### config.mk
export PLATFORM = ihp-sg13g2
export DESIGN_NAME = fetch_unit_flat
export DESIGN_NICKNAME = d
export VERILOG_FILES = /design/src/rtl/fetch_unit_if.sv /design/src/rtl/fetch_unit.sv /design/src/flat_wrapper.sv
export SDC_FILE = /design/constraint.sdc
export NUM_CORES = 1
export LEC_CHECK = 0
export BUFFER_PORTS_ARGS = -buffer_cell sg13g2_buf_2
export CORE_UTILIZATION = 45
export DETAILED_ROUTE_END_ITERATION = 12
export PLACE_DENSITY = 0.76
export SLEW_MARGIN = 20
export SYNTH_ARGS = -nofsm -noshare
export SYNTH_HDL_FRONTEND = slang
export SYNTH_SLANG_ARGS = --single-unit
### constraint.sdc
create_clock -name i_clk -period 1.3 [get_ports i_clk]
set_input_delay 0.195 -clock i_clk [delete_from_list [all_inputs] [get_ports i_clk]]
set_output_delay 0.195 -clock i_clk [all_outputs]
set_load 0.01 [all_outputs]
### src/rtl/fetch_unit_if.sv
// Bundle of the fetch stage's control, instruction-memory and IF/ID signals.
// The master side is the fetch unit; the slave side is its environment.
interface fetch_unit_if;
  logic        i_stall;
  logic        i_redirect;
  logic [31:0] i_redirect_pc;
  logic        o_imem_req;
  logic [31:0] o_imem_addr;
  logic        i_imem_ack;
  logic [31:0] i_imem_rdata;
  logic [31:0] o_instr;
  logic [31:0] o_pc;
  logic        o_we;
  logic        o_flush;

  modport master (
    input  i_stall, i_redirect, i_redirect_pc, i_imem_ack, i_imem_rdata,
    output o_imem_req, o_imem_addr, o_instr, o_pc, o_we, o_flush
  );

  modport slave (
    output i_stall, i_redirect, i_redirect_pc, i_imem_ack, i_imem_rdata,
    input  o_imem_req, o_imem_addr, o_instr, o_pc, o_we, o_flush
  );
endinterface

### src/rtl/fetch_unit.sv
// MIPS instruction-fetch stage: owns the PC, issues one outstanding imem request,
// parks a stalled word in a hold buffer and squashes fetches on redirect.
module fetch_unit #(
    parameter logic [31:0] RESET_PC = 32'h0000_0000
) (
    input  logic               i_clk,
    input  logic               i_rst,
    fetch_unit_if.master       bus,
    output logic [1:0]         o_dbg_state
);

    // Memory handshake: o_imem_req stays high with o_imem_addr stable until a
    // cycle with i_imem_ack=1; that cycle completes the request and rdata is valid.
    typedef enum logic [1:0] {
        FETCH = 2'd0,
        HOLD  = 2'd1,
        DROP  = 2'd2
    } state_t;

    state_t      state_q, state_d;
    logic [31:0] pc_q, pc_d;
    logic [31:0] redir_q, redir_d;
    logic [31:0] buf_instr_q, buf_instr_d;
    logic [31:0] buf_pc_q, buf_pc_d;
    logic [31:0] pc_plus4;
    logic        we_raw;

    assign pc_plus4    = pc_q + 32'd4;
    assign o_dbg_state = state_q;

    always_comb begin
        state_d         = state_q;
        pc_d            = pc_q;
        redir_d         = redir_q;
        buf_instr_d     = buf_instr_q;
        buf_pc_d        = buf_pc_q;
        we_raw          = 1'b0;
        bus.o_imem_req  = 1'b0;
        bus.o_imem_addr = 32'd0;
        bus.o_instr     = 32'd0;
        bus.o_pc        = 32'd0;

        if (!i_rst) begin
            unique case (state_q)
                FETCH: begin
                    bus.o_imem_req  = 1'b1;
                    bus.o_imem_addr = pc_q;
                    bus.o_instr     = bus.i_imem_rdata;
                    bus.o_pc        = pc_plus4;
                    if (bus.i_imem_ack) begin
                        if (bus.i_redirect) begin
                            pc_d = bus.i_redirect_pc;
                        end else if (!bus.i_stall) begin
                            we_raw = 1'b1;
                            pc_d   = pc_plus4;
                        end else begin
                            buf_instr_d = bus.i_imem_rdata;
                            buf_pc_d    = pc_plus4;
                            pc_d        = pc_plus4;
                            state_d     = HOLD;
                        end
                    end else if (bus.i_redirect) begin
                        // The request cannot be withdrawn; remember the target and
                        // throw away whatever the memory eventually returns.
                        redir_d = bus.i_redirect_pc;
                        state_d = DROP;
                    end
                end
                HOLD: begin
                    bus.o_instr = buf_instr_q;
                    bus.o_pc    = buf_pc_q;
                    if (bus.i_redirect) begin
                        pc_d    = bus.i_redirect_pc;
                        state_d = FETCH;
                    end else if (!bus.i_stall) begin
                        we_raw  = 1'b1;
                        state_d = FETCH;
                    end
                end
                DROP: begin
                    bus.o_imem_req  = 1'b1;
                    bus.o_imem_addr = pc_q;
                    if (bus.i_imem_ack) begin
                        pc_d    = bus.i_redirect ? bus.i_redirect_pc : redir_q;
                        state_d = FETCH;
                    end else if (bus.i_redirect) begin
                        redir_d = bus.i_redirect_pc;
                    end
                end
                default: begin
                    state_d = FETCH;
                end
            endcase
        end
    end

    assign bus.o_flush = bus.i_redirect & ~i_rst;
    assign bus.o_we    = we_raw & ~bus.i_redirect & ~i_rst;

    always_ff @(posedge i_clk) begin
        if (i_rst) begin
            state_q     <= FETCH;
            pc_q        <= RESET_PC;
            redir_q     <= 32'd0;
            buf_instr_q <= 32'd0;
            buf_pc_q    <= 32'd0;
        end else begin
            state_q     <= state_d;
            pc_q        <= pc_d;
            redir_q     <= redir_d;
            buf_instr_q <= buf_instr_d;
            buf_pc_q    <= buf_pc_d;
        end
    end

endmodule

### src/flat_wrapper.sv
// flat-port wrapper written by rule: the top's interface ports become plain ports
module fetch_unit_flat 
#(
    parameter logic [31:0] RESET_PC = 32'h0000_0000
)
  (i_clk, i_rst, o_dbg_state, bus_i_stall, bus_i_redirect, bus_i_redirect_pc, bus_i_imem_ack, bus_i_imem_rdata, bus_o_imem_req, bus_o_imem_addr, bus_o_instr, bus_o_pc, bus_o_we, bus_o_flush);
  fetch_unit_if bus_i ();
  input  logic i_clk;
  input  logic i_rst;
  output logic [1:0] o_dbg_state;
  input wire logic [$bits(bus_i.i_stall)-1:0] bus_i_stall;
  input wire logic [$bits(bus_i.i_redirect)-1:0] bus_i_redirect;
  input wire logic [$bits(bus_i.i_redirect_pc)-1:0] bus_i_redirect_pc;
  input wire logic [$bits(bus_i.i_imem_ack)-1:0] bus_i_imem_ack;
  input wire logic [$bits(bus_i.i_imem_rdata)-1:0] bus_i_imem_rdata;
  output wire logic [$bits(bus_i.o_imem_req)-1:0] bus_o_imem_req;
  output wire logic [$bits(bus_i.o_imem_addr)-1:0] bus_o_imem_addr;
  output wire logic [$bits(bus_i.o_instr)-1:0] bus_o_instr;
  output wire logic [$bits(bus_i.o_pc)-1:0] bus_o_pc;
  output wire logic [$bits(bus_i.o_we)-1:0] bus_o_we;
  output wire logic [$bits(bus_i.o_flush)-1:0] bus_o_flush;
  assign bus_i.i_stall = bus_i_stall;
  assign bus_i.i_redirect = bus_i_redirect;
  assign bus_i.i_redirect_pc = bus_i_redirect_pc;
  assign bus_i.i_imem_ack = bus_i_imem_ack;
  assign bus_i.i_imem_rdata = bus_i_imem_rdata;
  assign bus_o_imem_req = bus_i.o_imem_req;
  assign bus_o_imem_addr = bus_i.o_imem_addr;
  assign bus_o_instr = bus_i.o_instr;
  assign bus_o_pc = bus_i.o_pc;
  assign bus_o_we = bus_i.o_we;
  assign bus_o_flush = bus_i.o_flush;
  fetch_unit #(.RESET_PC(RESET_PC)) u_core (.i_clk(i_clk), .i_rst(i_rst), .bus(bus_i), .o_dbg_state(o_dbg_state));
endmodule
==> flow_summary.yaml, run 1 <==
route:
  wirelength_um: 43770
  drtIter0Drc: 799
  drc: 0
  viasPerCell: 5.875
  drtAntennaViolNets: 0
  wl_metal4_um: 2776
  num_vias: 9682
  route.metal3.wl_um: 18070
  first_pass_iters: 5
  top_layer: "Metal5"
  metal2_length_um: 22910
  wire_per_inst_um: 26.56
synth:
  ys_ff_latch: 130
  syn_area_per_cell_um2: 13.86
  ys_seq_area_share_pct: 42.36
  ys_warn_count: 1
  synthCells: 1085
  syn_area_um2: 15040
  synth.distinct_cells: 34
  synthFlopType: "dfrbpq_1"
critical_path:
  cp-end-kind: "output pin"
  cp.arrival_ns: 1.55
  cp-start-kind: "flip-flop"
  cp_slowest_stage_delay_ns: 0.24
  crit_start: "u_core.pc_q[5]"
  worstPathMaxFanout: 5
  worstPathCellList: "and4_2 > nand4_1 > buf_2 > nor4_2 > xnor2_1 > a21oi_1 > buf_2"
  r2r-start: "u_core.pc_q[2]"
  path_buf_inv: 2
  required_ns: 1.11
  cp_top_family: "simple AND/OR/NAND/NOR gates"
  worstSetupPathType: "reg2out"
  critPathMostFrequentCell: "buf_2"
  critPathSlowestCell: "and4_2"
timing:
  slew_violations: 0
  skew_ns: 0.006828
  fin_ws_ns: -0.4417
  post-route-period-util_pct: 134.0
  setup_viol: 114
  fmax_mhz: 574.2
  max_slew.worst_pin.slew_ns: 0.2259
  hold_violations: 0
  whs_ns: 0.01799
  slew_headroom_pct: 90.99
  rsz0062_at_grt: "true"
  drv_fanout: 1
  finalCriticalPeriod_ns: 1.742
floorplanning:
  die_area_um2: 47430
  core_um2: 32410
  die_h_um: 217.8
  die_w_um: 217.8
  tap_cells: 0
  io_pins: 170
  initial_core_util_pct: 46.40
  rows: 47
layout:
  nets: 1717
  antennaDiodeCount: 0
  drive_gt1_share_pct: 31.19
  areaGrowthSynthToFinish_pct: 53.13
clocking:
  cts_buffers: 49
  clockBufferDepth: 3
  clk_pin_slew_worst_paths_ns: 0.03
  cts_tree: "done"
  numClockSinks: 130
  htreeDepth: 5
  clk_latency_ns: 0.37
  ctsRootBufferMaster: "buf_8"
grt:
  overflow: 0
  grt_pass1_vias: 9312
  grt_max_degree: 17
  grt_usage_pct: 11.18
  antenna_found_initial: 0
  grt_pass1_wl_um: 62230
placed_design:
  portBuffers: 169
  dp_slack_ns: -0.08205
  gp_congestion: 0.5188
  dp.final_hpwl_um: 30440
run_status:
  violations: "max-fanout violations, negative setup slack"
  status: "finished with violations"
power_and_ir_drop:
  vdd_ir_drop_max_mv: 18.02
  cellPowerDensity_nw_per_um2: 549.7
  p_leak_nw: 813.2
  finalPower_w: 0.01266
hold_path:
  worst_hold_path_type: "in2reg"
  hp-start: "bus_i_redirect_pc[17]"
flow_run:
  maxCapViolCount: 0
-- report_power, final --
| group | total [W] | switching [W] | internal [W] |
|---|---|---|---|
| clock network | 0.00518 | 0.00153 | 0.00365 |
| registers | 0.00577 | 0.0000945 | 0.00568 |
| logic | 0.00171 | 0.000916 | 0.000793 |
-- sequential cells by signal (all words and copies together), names as in the netlist --
register            flops
u_core.o_dbg_state      2
u_core.buf_pc_q        32
u_core.redir_q         32
u_core.pc_q            32
u_core.buf_instr_q     32
-- path summary, 6_finish.rpt --
| path | cells past startpoint | slack [ns] | endpoint |
|---|---|---|---|
| worst min-delay path | 3 | 0.02 | u_core.redir_q[17] |
| worst min register to register | 2 | 0.30 | u_core.redir_q[0] |
| worst max-delay path | 7 | -0.44 | bus_o_pc[27] |
| worst max register to register | 14 | -0.15 | u_core.pc_q[5] |
-- through the flow --
step	TNS, ns	util (%)	cell area (µm²)	std cells
floorplan	0	-	15980	1214
global placement	-0.1940	57.05	18490	1499
detailed placement	-1.061	57.08	18500	1500
CTS	-13.52	67.51	21880	1610
global route	-27.02	71.05	23020	1648
finish	-16.53	71.05	23020	1648
-- worst min-delay path, stage by stage --
cell     delay, ns
buf_2         0.07
nand2_1       0.04
a21oi_1       0.05
-- logic make-up after synthesis --
group | count (synthesis) | share of synthesized area (%)
flops | 130 | 42.36
xor+xnor | 29 | 2.800
buf+inv | 138 | 8.206
compound gates | 338 | 21.08
simple gates | 433 | 23.58
mux | 16 | 1.931
other cells | 1 | 0.04827
-- cell usage after synthesis, types with 10 or more instances --
cell type | count | area share, %
buf_1 | 59 | 2.8
dfrbpq_1 | 130 | 42
and2_1 | 43 | 2.6
nor2_1 | 76 | 3.7
xor2_1 | 10 | 0.97
nand2_1 | 229 | 11
nand4_1 | 11 | 0.80
buf_4 | 10 | 0.97
nor2b_1 | 18 | 1.1
nand3_1 | 10 | 0.60
a221oi_1 | 18 | 1.7
xnor2_1 | 19 | 1.8
a21oi_1 | 204 | 12
mux2_1 | 16 | 1.9
o21ai_1 | 114 | 6.9
nor3_1 | 15 | 0.91
inv_1 | 26 | 0.94
buf_2 | 33 | 2.0
-- cell usage in the layout (no fill, tap or decap), types with 10 or more instances in the layout --
cell / instances
a21oi_1: 139
nor2_1: 68
and2_1: 37
tiehi: 130
xor2_1: 10
mux2_1: 16
inv_1: 26
o21ai_1: 114
buf_2: 222
buf_1: 151
nor3_1: 11
nand4_1: 11
buf_8: 83
nand3_1: 10
buf_16: 34
dfrbpq_1: 125
buf_4: 15
nand2_2: 54
xnor2_1: 19
a221oi_1: 18
nor2b_1: 17
dlygate4sd3_1: 38
a21oi_2: 65
nand2_1: 176
-- cell type report --
cell class | instances | area, µm²
Tie cell | 130 | 943.5
Fill cell | 1390 | 9380
Timing Repair Buffer | 494 | 5944
Clock inverter | 2 | 10.89
Clock buffer | 49 | 1504
Multi-Input combinational cell | 816 | 8078
Sequential cell | 130 | 6378
Inverter | 27 | 166.9
-- per-layer routing --
metal / vias to the layer above / global-route usage [%]
Metal5: - / 0
Metal4: 2 / 0.4258
Metal3: 417 / 16.85
Metal2: 4493 / 28.79
Metal1: 4770 / -
-- timing repair --
| action | in CTS | in global routing |
|---|---|---|
| endpoints found under the hold margin | 30 | 8 |
| hold buffers | 30 | 8 |
| gates resized for setup | 187 | 144 |
| setup buffers | 32 | 35 |
| pin swaps | 59 | 52 |
| endpoints found under the setup margin | 120 | 168 |
No activity file was read; power rests on OpenSTA's default activity.
==> inputs of run 2 (changes only) <==
Settings changed: PLACE_DENSITY 0.76 to 0.82.
==> run 2 against run 1 <==
  * The flow still finishes with violations (max-fanout violations, negative setup slack)
  * Critical path depth up 9
  * Combinational power up 23%
  * Sequential share of layout area down 2.0 points
  * Register-to-register slack worse by 0.66 ns
  * Power up 5.7%
  * Hold slack worse by 0.0063 ns
  * Clock power up 5.8%
  * Count of clock-buffer cells in the layout unchanged
  * Sequential power about the same
  * Largest power group unchanged
  * Setup slack worse by 0.37 ns
  * Design area up 8.1%
==> flow_summary.yaml, run 2 (synthesis gave the netlist of run 1 again) <==
run_status:
  status: "finished with violations"
  violations: "max-fanout violations, negative setup slack"
floorplanning:
  io_pins: 170
  die_w_um: 217.8
  die_area_um2: 47430
  tap_cells: 0
  rows: 47
  die_h_um: 217.8
  core_um2: 32410
  initial_core_util_pct: 46.40
timing:
  tns_ns: -39.79
  drv_fanout: 1
  fmax_mhz: 473.7
  hold_violations: 0
  fin_ws_ns: -0.8112
  max_slew.worst_pin.slew_ns: 0.2816
  setup_viol: 194
  finalCriticalPeriod_ns: 2.111
  slew_violations: 0
  slew_headroom_pct: 88.77
  skew_ns: 0.01548
  rsz0062_at_grt: "true"
  post-route-period-util_pct: 162.4
placed_design:
  dp.final_hpwl_um: 30530
  place_inst: 1498
  portBuffers: 169
  placement.cell_area_um2: 18420
  gp_congestion: 0.5169
critical_path:
  reg2reg_setup_slack_ns: -0.81
  required_ns: 1.56
  worstPathMaxFanout: 4
  cp.arrival_ns: 2.37
  cp-start-kind: "flip-flop"
  cp-end-kind: "flip-flop"
  worstSetupPathType: "reg2reg"
route:
  drtIter0Drc: 1580
  first_pass_iters: 5
  wire_per_inst_um: 38.79
  wirelength_um: 66920
  viasPerCell: 7.269
  num_vias: 12540
  drtAntennaViolNets: 0
  drc: 0
grt:
  overflow: 0
  grt_usage_pct: 14.10
  grt_pass1_wl_um: 77150
  antenna_found_initial: 0
  grt_pass1_vias: 10340
  grt_max_degree: 17
layout:
  antennaDiodeCount: 0
  final_cells: 1725
  nets: 1794
  drive_gt1_share_pct: 37.04
  final.fill_count: 1045
  stdcell_area_um2: 24890
  mostFrequentLayoutCell: "buf_2"
  final_cell_mix: "buf_2 (221), buf_1 (204), tiehi (130)"
  areaGrowthSynthToFinish_pct: 65.54
clocking:
  clockBufferDepth: 3
  numClockSinks: 130
  clk_pin_slew_worst_paths_ns: 0.03
  cts_tree: "done"
  clk_latency_ns: 0.39
  htreeDepth: 5
  cts_buffers: 49
  ctsRootBufferMaster: "buf_8"
power_and_ir_drop:
  p_leak_nw: 782.8
  cellPowerDensity_nw_per_um2: 537.7
  vdd_ir_drop_max_mv: 14.80
flow_run:
  maxCapViolCount: 0
hold_path:
  worst_hold_path_type: "in2reg"
[run 2: cell types whose count changed in the layout (fill, tap and decap cells not counted), sizes merged]
cell	before	now
dlygate4sd3	38	45
buf	505	575
[run 2: layout make-up]
cell class	instances	area [µm²]	share of cell area (%)
Sequential cell	130	6389	25.67
Timing Repair Buffer	571	7343	29.50
Clock buffer	49	1504	6.043
Multi-Input combinational cell	816	8517	34.22
Clock inverter	2	10.89	0.04374
Inverter	27	183.3	0.7363
Tie cell	130	943.5	3.791
[run 2: worst paths after layout]
| kind | startpoint | endpoint | depth (start not counted) |
|---|---|---|---|
| setup / recovery | u_core.pc_q[8] | u_core.buf_pc_q[18] | 16 |
| hold / removal | bus_i_redirect_pc[1] | u_core.redir_q[1] | 3 |
| setup reg to reg | u_core.pc_q[8] | u_core.buf_pc_q[18] | 16 |
| hold reg to reg | u_core.redir_q[0] | u_core.redir_q[0] | 2 |
[run 2: what timing repair did]
| item | in CTS | in global routing |
|---|---|---|
| hold buffers | 31 | 14 |
| endpoints found under the hold margin | 31 | 14 |
| setup buffers | 83 | 90 |
| pin swaps | 117 | 108 |
| resized for setup | 286 | 231 |
| endpoints found under the setup margin | 119 | 224 |
[run 2: metal layers]
metal / share of wire, % / GRT usage (%) / wire length (µm) / up-vias
Metal1: - / - / - / 4935
Metal2: 42 / 37.29 / 28360 / 5869
Metal3: 35 / 19.26 / 23610 / 1689
Metal4: 22 / 2.148 / 14680 / 46
Metal5: 0.40 / 0 / 268 / -
[run 2: report_power, final]
group | internal, W | switching [W]
Combinational | 0.000917 | 0.00119
Sequential | 0.00568 | 0.000125
Clock | 0.00366 | 0.00182
[run 2: metrics by stage]
stage                     hold slack, ns  util, %  setup slack [ns]  power [W]
after floorplan                   0.2551        -          0.005347   0.006519
after global placement            0.2862    56.82          -0.06491   0.007014
after detailed placement          0.2915    56.84           -0.1130   0.007050
after CTS                      0.0003134    70.62           -0.4425    0.01254
after global routing            -0.01790    76.81           -0.8014    0.01361
final                            0.01166    76.81           -0.8112    0.01338
[run 2: critical path, stage by stage (launching register included)]
cell and delay (ns):
dfrbpq_1 0.21, and4_2 0.23, nand3_1 0.16, buf_4 0.15, nor3_2 0.15, xnor2_1 0.21
buf_2 0.14, buf_2 0.07, buf_1 0.08, buf_1 0.08, buf_1 0.08, buf_1 0.07
buf_1 0.07, buf_1 0.08, buf_1 0.09, buf_2 0.08, a21oi_2 0.04
==> inputs of run 3 (changes only) <==
Settings changed: CORE_ASPECT_RATIO from default to 0.8, SKIP_LAST_GASP from default to 1.
==> run 3 against run 2 <==
  * The flow still finishes with violations (max-fanout violations, negative setup slack)
  * Critical path depth decreased by 10
  * Clock power decreased by 4.2%
  * Cell count fell by 3.2%
  * Global-route usage down 1.6 points
  * Hold slack improved by 0.0065 ns
  * Count of clock-buffer cells in the layout stayed put
  * Sequential cell count unchanged
  * Largest power group unchanged
  * Register-to-register slack improved by 0.25 ns
  * Power decreased by 4.1%
  * Setup slack better by 0.21 ns
  * Clock skew is 0.0072 ns lower
  * Core utilization down 5.1 points
  * Highest routed layer unchanged
==> flow_summary.yaml, run 3 (synthesis gave the netlist of run 1 again) <==
run_status:
  status: "finished with violations"
  violations: "max-fanout violations, negative setup slack"
layout:
  final_cell_mix: "buf_2 (220), nand2_1 (185), buf_1 (162)"
  antennaDiodeCount: 0
  final_cells: 1670
  areaGrowthSynthToFinish_pct: 54.43
  drive_gt1_share_pct: 30.24
  nets: 1739
  mostFrequentLayoutCell: "buf_2"
  final.fill_count: 1291
floorplanning:
  rows: 42
  tap_cells: 0
  core_um2: 32390
  die_w_um: 239.4
  initial_core_util_pct: 46.43
  die_h_um: 198.5
  io_pins: 170
  die_area_um2: 47510
clocking:
  clockBufferDepth: 3
  numClockSinks: 130
  clk_pin_slew_worst_paths_ns: 0.03
  ctsRootBufferMaster: "buf_8"
  cts_tree: "done"
  cts_buffers: 49
  htreeDepth: 5
  clk_latency_ns: 0.38
critical_path:
  cp-end-kind: "output pin"
  required_ns: 1.11
  worstPathMaxFanout: 5
  cp-start-kind: "flip-flop"
  worstSetupPathType: "reg2out"
  cp.arrival_ns: 1.71
  reg2reg_depth: 13
power_and_ir_drop:
  vdd_ir_drop_max_mv: 28.76
  cellPowerDensity_nw_per_um2: 552.7
  p_leak_nw: 820.3
placed_design:
  gp_congestion: 0.4993
  portBuffers: 169
  dp.final_hpwl_um: 32410
  place_inst: 1504
hold_path:
  holdPathStages: 3
  worst_hold_path_type: "in2reg"
route:
  first_pass_iters: 5
  wirelength_um: 51470
  viasPerCell: 6.448
  drtAntennaViolNets: 0
  num_vias: 10770
  drc: 0
  drtIter0Drc: 1074
  wire_per_inst_um: 30.82
timing:
  max_slew.worst_pin.slew_ns: 0.2378
  hold_violations: 0
  post-route-period-util_pct: 146.5
  slew_headroom_pct: 90.52
  fin_ws_ns: -0.6039
  slew_violations: 0
  finalCriticalPeriod_ns: 1.904
  skew_ns: 0.008308
  fmax_mhz: 525.2
  drv_fanout: 1
  rsz0062_at_grt: "true"
  tns_ns: -26.36
  setup_viol: 143
flow_run:
  maxCapViolCount: 0
grt:
  overflow: 0
  grt_max_degree: 17
  grt_pass1_wl_um: 68240
  grt_pass1_vias: 9584
  antenna_found_initial: 0
  grt_usage_pct: 12.51
[run 3: cell types whose count changed in the layout (fill, tap and decap cells not counted), moves of 4 or more]
| cell | before | now |
|---|---|---|
| a21oi_2 | 92 | 68 |
| buf_16 | 55 | 33 |
| nor3_1 | 7 | 13 |
| nor2_2 | 17 | 12 |
| nor3_2 | 10 | 4 |
| nand2_2 | 114 | 45 |
| buf_1 | 204 | 162 |
| buf_4 | 12 | 16 |
| dfrbpq_2 | 11 | 4 |
| a21oi_1 | 112 | 136 |
| dlygate4sd3_1 | 45 | 52 |
| nor2_1 | 60 | 65 |
| dfrbpq_1 | 119 | 126 |
| nand2_1 | 116 | 185 |
[run 3: layout make-up]
type,instances,area [µm²],area share (%)
clock buffers,49,1504,6.478
clock inverters,2,10.89,0.04688
inverters,27,159.7,0.6876
multi-input cells,816,8047,34.65
flip-flops and latches,130,6376,27.46
tie cells,130,943.5,4.063
repair buffers,516,6180,26.61
[run 3: stage by stage]
stage	instance area, µm²	total power, W	utilization (%)	hold WS (ns)	setup WS (ns)
floorplan	15980	0.006519	-	0.2551	0.005347
global placement	18430	0.007043	56.90	0.2848	-0.02871
CTS	22110	0.01248	68.28	0.002212	-0.4313
global route	23220	0.01314	71.70	0.002239	-0.6861
finish	23220	0.01284	71.70	0.01816	-0.6039
detailed placement	18430	0.007083	56.90	0.2902	-0.08656
[run 3: routing by layer]
layer | track usage, % | wire length (µm)
Metal2 | 31.11 | 23980
Metal3 | 19.64 | 21300
Metal4 | 0.7015 | 5902
Metal5 | 0 | 277
[run 3: worst max-delay path, stage by stage, from the launching register on]
cell,delay (ns)
dfrbpq_1,0.26
nand2_1,0.21
or2_1,0.22
nor4_2,0.19
xnor2_1,0.23
a21oi_2,0.12
buf_2,0.11
[run 3: path summary, 6_finish.rpt]
| kind | start | endpoint | slack, ns |
|---|---|---|---|
| worst max-delay path | u_core.pc_q[24] | bus_o_pc[28] | -0.60 |
| worst min-delay path | bus_i_redirect_pc[7] | u_core.redir_q[7] | 0.02 |
| worst max register to register | u_core.pc_q[5] | u_core.buf_pc_q[19] | -0.56 |
| worst min register to register | u_core.redir_q[1] | u_core.redir_q[1] | 0.29 |
[run 3: what timing repair did]
action / 4_1_cts / 5_1_grt
pin swaps: 66 / 73
endpoints found under the hold margin: 45 / 7
hold buffers: 45 / 7
endpoints found under the setup margin: 107 / 186
setup buffers: 56 / 59
resized for setup: 182 / 150
gates cloned: 0 / 0
[run 3: power breakdown]
part           internal, W  switching [W]
clock network      0.00365        0.00160
registers          0.00568       0.000111
logic             0.000799        0.00100
